File: src/rtl/btb_pkg.sv
// Shared types and constants for the BTB prediction carry/resolve path.
package btb_pkg;

  localparam int PC_W = 32;
  localparam logic [PC_W-1:0] BYTE_OFFSET = 32'd4;

  typedef struct packed {
    logic            valid;
    logic [PC_W-1:0] pc;
    logic            hit;
    logic [PC_W-1:0] target;
    logic            taken;
  } pred_entry_t;

  // Next PC for a given direction; the add wraps at 32 bits.
  function automatic logic [PC_W-1:0] next_pc(input logic [PC_W-1:0] pc,
                                               input logic taken,
                                               input logic [PC_W-1:0] target);
    return taken ? target : pc + BYTE_OFFSET;
  endfunction

endpackage

File: src/rtl/btb_pred_pipe.sv
// Shift register carrying BTB predictions from IF to EX, one slot per stage.
module btb_pred_pipe
  import btb_pkg::*;
#(
  parameter int STAGES = 2
) (
  input  logic        i_clk,
  input  logic        i_rst,
  input  logic        i_advance,
  input  logic        i_flush,
  input  pred_entry_t i_entry,
  output pred_entry_t o_ex_entry
);

  pred_entry_t r_slot [STAGES];

  // Flush wins over advance so the entry fetched alongside a mispredict is dropped too.
  always_ff @(posedge i_clk or posedge i_rst) begin
    if (i_rst) begin
      for (int i = 0; i < STAGES; i++) r_slot[i] <= '0;
    end else if (i_flush) begin
      for (int i = 0; i < STAGES; i++) r_slot[i].valid <= 1'b0;
    end else if (i_advance) begin
      r_slot[0] <= i_entry;
      for (int i = 1; i < STAGES; i++) r_slot[i] <= r_slot[i-1];
    end
  end

  assign o_ex_entry = r_slot[STAGES-1];

endmodule

File: src/rtl/btb_resolve_unit.sv
// Resolves carried BTB predictions against the EX outcome; drives BTB training, redirect and counters.
module btb_resolve_unit
  import btb_pkg::*;
#(
  parameter int STAGES = 2,
  parameter int CNT_W  = 32
) (
  input  logic             i_clk,
  input  logic             i_rst,
  input  logic             i_if_valid,
  input  logic [31:0]      i_if_pc,
  input  logic             i_btb_hit,
  input  logic [31:0]      i_btb_target,
  input  logic             i_btb_taken,
  input  logic             i_stall,
  input  logic             i_ex_is_branch,
  input  logic             i_ex_taken,
  input  logic [31:0]      i_ex_target,
  output logic             o_update,
  output logic [31:0]      o_update_pc,
  output logic [31:0]      o_update_target,
  output logic             o_mispredicted,
  output logic             o_redirect,
  output logic [31:0]      o_redirect_pc,
  output logic [CNT_W-1:0] o_branch_cnt,
  output logic [CNT_W-1:0] o_mispredict_cnt
);

  localparam logic [CNT_W-1:0] CNT_ONE = {{(CNT_W-1){1'b0}}, 1'b1};

  pred_entry_t     w_in_entry;
  pred_entry_t     w_ex;
  logic            w_resolve;
  logic            w_act_taken;
  logic [PC_W-1:0] w_pred_next;
  logic [PC_W-1:0] w_act_next;
  logic            w_mispredict;

  logic             r_update;
  logic [PC_W-1:0]  r_update_pc;
  logic [PC_W-1:0]  r_update_target;
  logic             r_mispredicted;
  logic             r_redirect;
  logic [PC_W-1:0]  r_redirect_pc;
  logic [CNT_W-1:0] r_branch_cnt;
  logic [CNT_W-1:0] r_mispredict_cnt;

  // While redirect is high the fetch stage is still on the wrong path.
  always_comb begin
    w_in_entry.valid  = i_if_valid & ~r_redirect;
    w_in_entry.pc     = i_if_pc;
    w_in_entry.hit    = i_btb_hit;
    w_in_entry.target = i_btb_target;
    w_in_entry.taken  = i_btb_taken;
  end

  btb_pred_pipe #(.STAGES(STAGES)) u_pipe (
    .i_clk      (i_clk),
    .i_rst      (i_rst),
    .i_advance  (~i_stall),
    .i_flush    (w_resolve & w_mispredict),
    .i_entry    (w_in_entry),
    .o_ex_entry (w_ex)
  );

  assign w_resolve    = ~i_stall & w_ex.valid & ~r_redirect;
  assign w_act_taken  = i_ex_is_branch & i_ex_taken;
  assign w_pred_next  = next_pc(w_ex.pc, w_ex.taken, w_ex.target);
  assign w_act_next   = next_pc(w_ex.pc, w_act_taken, i_ex_target);
  assign w_mispredict = (w_pred_next != w_act_next);

  always_ff @(posedge i_clk or posedge i_rst) begin
    if (i_rst) begin
      r_update         <= 1'b0;
      r_update_pc      <= '0;
      r_update_target  <= '0;
      r_mispredicted   <= 1'b0;
      r_redirect       <= 1'b0;
      r_redirect_pc    <= '0;
      r_branch_cnt     <= '0;
      r_mispredict_cnt <= '0;
    end else begin
      r_update       <= w_resolve & (w_act_taken | w_ex.hit);
      r_mispredicted <= w_resolve & w_mispredict;
      r_redirect     <= w_resolve & w_mispredict;
      if (w_resolve) begin
        r_update_pc     <= w_ex.pc;
        r_update_target <= w_act_next;
        r_redirect_pc   <= w_act_next;
      end
      if (w_resolve & i_ex_is_branch & (r_branch_cnt != '1))
        r_branch_cnt <= r_branch_cnt + CNT_ONE;
      if (w_resolve & w_mispredict & (r_mispredict_cnt != '1))
        r_mispredict_cnt <= r_mispredict_cnt + CNT_ONE;
    end
  end

  assign o_update         = r_update;
  assign o_update_pc      = r_update_pc;
  assign o_update_target  = r_update_target;
  assign o_mispredicted   = r_mispredicted;
  assign o_redirect       = r_redirect;
  assign o_redirect_pc    = r_redirect_pc;
  assign o_branch_cnt     = r_branch_cnt;
  assign o_mispredict_cnt = r_mispredict_cnt;

endmodule
File: config.mk
export PLATFORM = asap7
export DESIGN_NAME = btb_resolve_unit
export DESIGN_NICKNAME = d
export VERILOG_FILES = /design/src/rtl/btb_pkg.sv /design/src/rtl/btb_pred_pipe.sv /design/src/rtl/btb_resolve_unit.sv
export SDC_FILE = /design/constraint.sdc
export NUM_CORES = 1
export LEC_CHECK = 0
export BUFFER_PORTS_ARGS = -buffer_cell BUFx2_ASAP7_75t_R
export CORE_UTILIZATION = 32
export CORNER = TC
export CTS_CLUSTER_DIAMETER = 15
export DETAILED_ROUTE_END_ITERATION = 16
export GPL_ROUTABILITY_DRIVEN = 0
export PLACE_DENSITY_LB_ADDON = 0.12
export SLEW_MARGIN = 15
export SYNTH_ARGS = -nofsm -noshare
export SYNTH_HDL_FRONTEND = slang
export SYNTH_HIERARCHICAL = 1
export SYNTH_MINIMUM_KEEP_SIZE = 0
export SYNTH_SLANG_ARGS = --single-unit
export TNS_END_PERCENT = 1
File: constraint.sdc
# times in ps, capacitances in fF
create_clock -name i_clk -period 881 [get_ports i_clk]
set_input_delay 44.05 -clock i_clk [delete_from_list [all_inputs] [get_ports i_clk]]
set_output_delay 44.05 -clock i_clk [all_outputs]
set_load 10 [all_outputs]
# Word-level counts from Yosys, hierarchy flattened
# Index checks and enable logic that the tools add are counted.
[word_totals] out_inout_bits=163 regBits=264 elab_cells=42
[classes] bitwise=13 n_eq_ne=4 reduce_logical=1 mux=5 add_sub_neg=3
[ops] operator="two-way mux 134 bit" n=1
[ops] operator="adder 32 x 1 -> 32 bit (second input constant)" n=2
[ops] operator="two-way mux 32 bit" n=2
[ops] operator="inequality test 32 bit (second input constant)" n=2
[ops] operator="adder 32 x 3 -> 32 bit (second input constant)" n=1
[ops] operator="inequality test 32 bit" n=1
[ops] operator="AND 1 bit" n=9
[ops] operator="inverter 1 bit" n=3
[ops] operator="two-way mux 1 bit" n=2
[ops] operator="inequality test 2 x 1 -> 1 bit (second input constant)" n=1
[ops] operator="AND reduction 2 bit" n=1
[ops] operator="OR 1 bit" n=1

# Depth between registers and ports, before layout
[depth] word_depth=6 depth_mapped=19 mapped_depth_nobuf=13

# Modules after synthesis
# The synthesis kept the hierarchy.
[modules_own_cells] module="btb_resolve_unit" area_per_inst_um2=133.130 instances=1 cells_each=998 seq_area_each_um2=49.280
[modules_own_cells] module="btb_pred_pipe" area_per_inst_um2=91.825 instances=1 cells_each=649 seq_area_each_um2=50.797

# Least setup slack after synthesis
# OpenSTA, ideal clock, no wires.
[synth_timing] kind="register to register" start="reg u_pipe.r_slot (netlist bit u_pipe/o_ex_entry[36])" end="reg u_pipe/r_slot[72] (netlist bit)" path_slack_ps=280.6 stages_incl_launch_ff=19 n_path_buf=6 t_arrival_ps=581.6 period_less_slack_ps=600.4 path_cell_list="DFFASRHQNx1 -> INVx1 -> BUFx2 -> BUFx2 -> AND5x1 -> BUFx3 -> AND5x1 -> AND3x1 -> OA31x2 -> XNOR2x2 -> OA211x2 -> AND5x1 -> AO31x2 -> BUFx4f -> INVx1 -> BUFx6f -> BUFx2 -> OR3x1 -> OA21x2"
[synth_between] elab_chain_len=6 word_cells_on_any_way=7 classes_between="add/sub: 1; eq/ne: 1; mux: 2; bitwise: 2; reduce/logical: 1"
[synth_rtl] item="start, declared" line_no="btb_pred_pipe.sv:15" rtl="pred_entry_t r_slot [STAGES];"
[synth_rtl] item="adder 32 x 3 -> 32 bit (*)" line_no="btb_pkg.sv:19" rtl="return taken ? target : pc + BYTE_OFFSET;"
[synth_rtl] item="two-way mux 32 bit" line_no="btb_pkg.sv:19"
[synth_rtl] item="inequality test 32 bit (*)" line_no="btb_resolve_unit.sv:70" rtl="assign w_mispredict = (w_pred_next != w_act_next);"
[synth_rtl] item="AND 1 bit (*)" line_no="btb_resolve_unit.sv:61" rtl=".i_flush (w_resolve & w_mispredict),"
[synth_rtl] item="inverter 1 bit (no source line) (*)"
[synth_rtl] item="AND reduction 2 bit (no source line) (*)"
# Every way passes the cells marked *; elsewhere a longest branch is shown, timed or not.
# A chain may end at the register's enable or synchronous reset.

# Worst setup path after layout
[layout_timing] start="reg u_pipe.r_slot (netlist bit u_pipe/o_ex_entry[36])" end="reg u_pipe.r_slot (netlist bit u_pipe/o_ex_entry[24])"
# The elaborated chain is that of the path after synthesis.

==> impl_metrics.json <==
{
  "syn_inst": 1647,
  "nets": 2195,
  "crit_path_start_kind": "flop",
  "clk_latency_ps": 94,
  "die_w_um": 28.51,
  "critPathTopFamily": "simple AND/OR/NAND/NOR gates",
  "die_height_um": 28.51,
  "rsz0062_at_grt": "false",
  "tns_ps": 0,
  "drt_pass1_iterations": 4,
  "clk_pin_slew_worst_paths_ps": 16,
  "ys_seq_elements": 264,
  "yosysMostFrequentCell": "INVx1",
  "ys_types": 41,
  "endpoint_kind": "flop",
  "max_freq_ghz": 1.399,
  "root_buffer": "BUFx8",
  "cp_slowest_cell": "AND4x1",
  "synth_area_leader_cell": "DFFASRHQNx1",
  "synthFlopType": "DFFASRHQNx1",
  "io_pins": 267,
  "final-setup-viol-count": 0,
  "h-tree-depth": 1,
  "drv_cap": 0,
  "vdd_ir_drop_max_mv": 2.685,
  "period_minus_slack_ps": 714.8,
  "gr-total-overflow": 0,
  "cts_hold_buf": 71,
  "yosys_warnings": 33,
  "path_class": "flop to flop",
  "leakagePower_nw": 183.4,
  "place_area_um2": 249.0,
  "die_area_um2": 813.0,
  "vias": 15950,
  "port_buffers": 266,
  "grt_pass1_vias": 14380,
  "outcome": "complete, no violations",
  "cts_tree": "built",
  "synth_top_area_share_pct": 44.49,
  "grt_max_degree": 134,
  "drcViolationCount": 0,
  "cts_resized": 0,
  "cts_buffers": 18,
  "cp.required_ps": 964,
  "drt_iter0_markers": 323,
  "relSlewSlack_pct": 28.36,
  "finalWirelength_um": 5994,
  "synth_area_um2": 225.0,
  "drive_above_1_share_pct": 39.28,
  "worst_hold_slack_ps": 6.287,
  "path_cells": "INVx1 > AND5x1 > AND4x1 > AND3x1 > OA31x2 > XNOR2x2 > OA211x2 > AND5x1 > AO31x2 > INVx3 > BUFx6f > BUFx24 > BUFx24 > OR3x1 > OA21x2",
  "floorplan.initialDensity_pct": 32.46,
  "final_cell_area_um2": 262.7,
  "num_rows": 97,
  "p_per_area_nw_per_um2": 6253,
  "synthArstFlopShare_pct": 100.0,
  "critPathBufInv": 5,
  "core_um2": 693.0,
  "hpwl_um": 4370,
  "antennaDiodeCount": 0,
  "synthToLayoutAreaGrowth_pct": 16.78,
  "tightest_slew_ps": 229.2,
  "min_path_type": "input pin to flop",
  "seq_area_frac_synth_pct": 44.49,
  "ant_nets": 0,
  "synth_fa_ha_area_share_pct": 0,
  "grt_pass1_wl_um": 8746,
  "synth_xor_area_share_pct": 8.108,
  "post-route-util_pct": 37.91,
  "clkSinkCount": 264,
  "critPathMaxFanout": 68,
  "synth_area_leaders": "DFFASRHQNx1 (44%), OA21x2 (8.4%), OR3x1 (7.1%)",
  "yosys.area_share.simple_pct": 18.14,
  "synth_comb_area_leader": "simple AND/OR/NAND/NOR gates",
  "finClkSkew_ps": 11.79,
  "crit_path_max_incr_delay_ps": 92,
  "cts_setup_buffers": 0,
  "fin_crit_sh_pct": 81.13,
  "drv_slew": 0,
  "synth_common_cells": "INVx1 (291), DFFASRHQNx1 (264), OA21x2 (186)",
  "clock_path_buffers": 3,
  "via_per_inst": 6.797,
  "wire_per_inst_um": 2.555,
  "final_hold_viol_count": 0,
  "avgSynthCellArea_um2": 0.1366,
  "synth_compound_area_share_pct": 16.62,
  "arrival_ps": 798,
  "grt.total_usage_pct": 8.545
}
==> path summary, 6_finish.rpt <==
path	start	to	slack (ps)	cells after the start
max	u_pipe/o_ex_entry[36]	u_pipe/o_ex_entry[24]	166	15
min	i_ex_target[2]	o_update_target[2]	6	4
max reg2reg	u_pipe/o_ex_entry[36]	u_pipe/o_ex_entry[24]	166	15
min reg2reg	o_branch_cnt[31]	o_branch_cnt[31]	59	1
max in group asynchronous	i_rst	u_pipe/o_ex_entry[22]	679	6
min in group asynchronous	i_rst	u_pipe/r_slot[129]	10	4
==> state kept, by name, summed over array words and instances (netlist names) <==
register	cells
o_mispredict_cnt	32
o_update_pc	32
o_redirect	1
u_pipe/r_slot	67
u_pipe/o_ex_entry	67
o_update_target	32
o_branch_cnt	32
o_update	1
==> cell families after synthesis <==
kind of cell / count (synthesis)
buffers and inverters: 484
AND/OR/NAND/NOR: 448
AO/OA/AOI/OAI: 336
flip-flops: 264
XOR/XNOR: 113
other: 2
==> cells in the final DEF, fill, tap and decap left out, drive strengths merged, types with 48 or more instances in the layout <==
cell,instances
TIEHI,264
INV,302
DFFASRHQN,264
OR2,48
AND2,52
BUF,375
OA21,186
NAND2,48
OR3,182
XNOR2,82
==> routing by layer <==
metal  track usage, %  routed length (um)  vias up
M7                  0                   0        -
M6                  0                   0        0
M5              2.243                 252        0
M4              1.931                 377      169
M3              16.93                2821      772
M2              20.73                2542     9139
M1                  -                   -     5866
==> per-stage QoR <==
stage          setup slack [ps]  cells  total power [mW]
2_1_floorplan             280.6   1909             1.245
3_3_place_gp              199.0   2240             1.354
3_5_place_dp              196.7   2240             1.355
4_1_cts                   188.6   2343             1.653
5_1_grt                   152.9   2346             1.697
6_report                  166.2   2346             1.643
==> worst reg2reg max path: stages (launching register included) <==
cell and delay [ps]:
DFFASRHQNx1 55, INVx1 37, AND5x1 87, AND4x1 94
AND3x1 51, OA31x2 33, XNOR2x2 23, OA211x2 27
AND5x1 43, AO31x2 28, INVx3 11, BUFx6f 18
BUFx24 26, BUFx24 58, OR3x1 92, OA21x2 21
==> power breakdown <==
group | total (mW) | switching, mW | leakage (nW) | internal, mW
Combinational | 0.869 | 0.564 | 124 | 0.305
Sequential | 0.482 | 0.0331 | 48.8 | 0.449
Clock | 0.292 | 0.142 | 10.6 | 0.150
==> area by class of cell <==
cell class / count / area, um2
tie cells: 264 / 11.55
fillers: 3544 / 430.3
inverters: 293 / 12.98
multi-input cells: 897 / 96.43
flip-flops and latches: 264 / 100.1
repair buffers: 353 / 27.37
clock buffers: 22 / 5.992
well taps: 243 / 7.086
clock inverters: 10 / 1.225
Power figures use the tool's default switching activity.
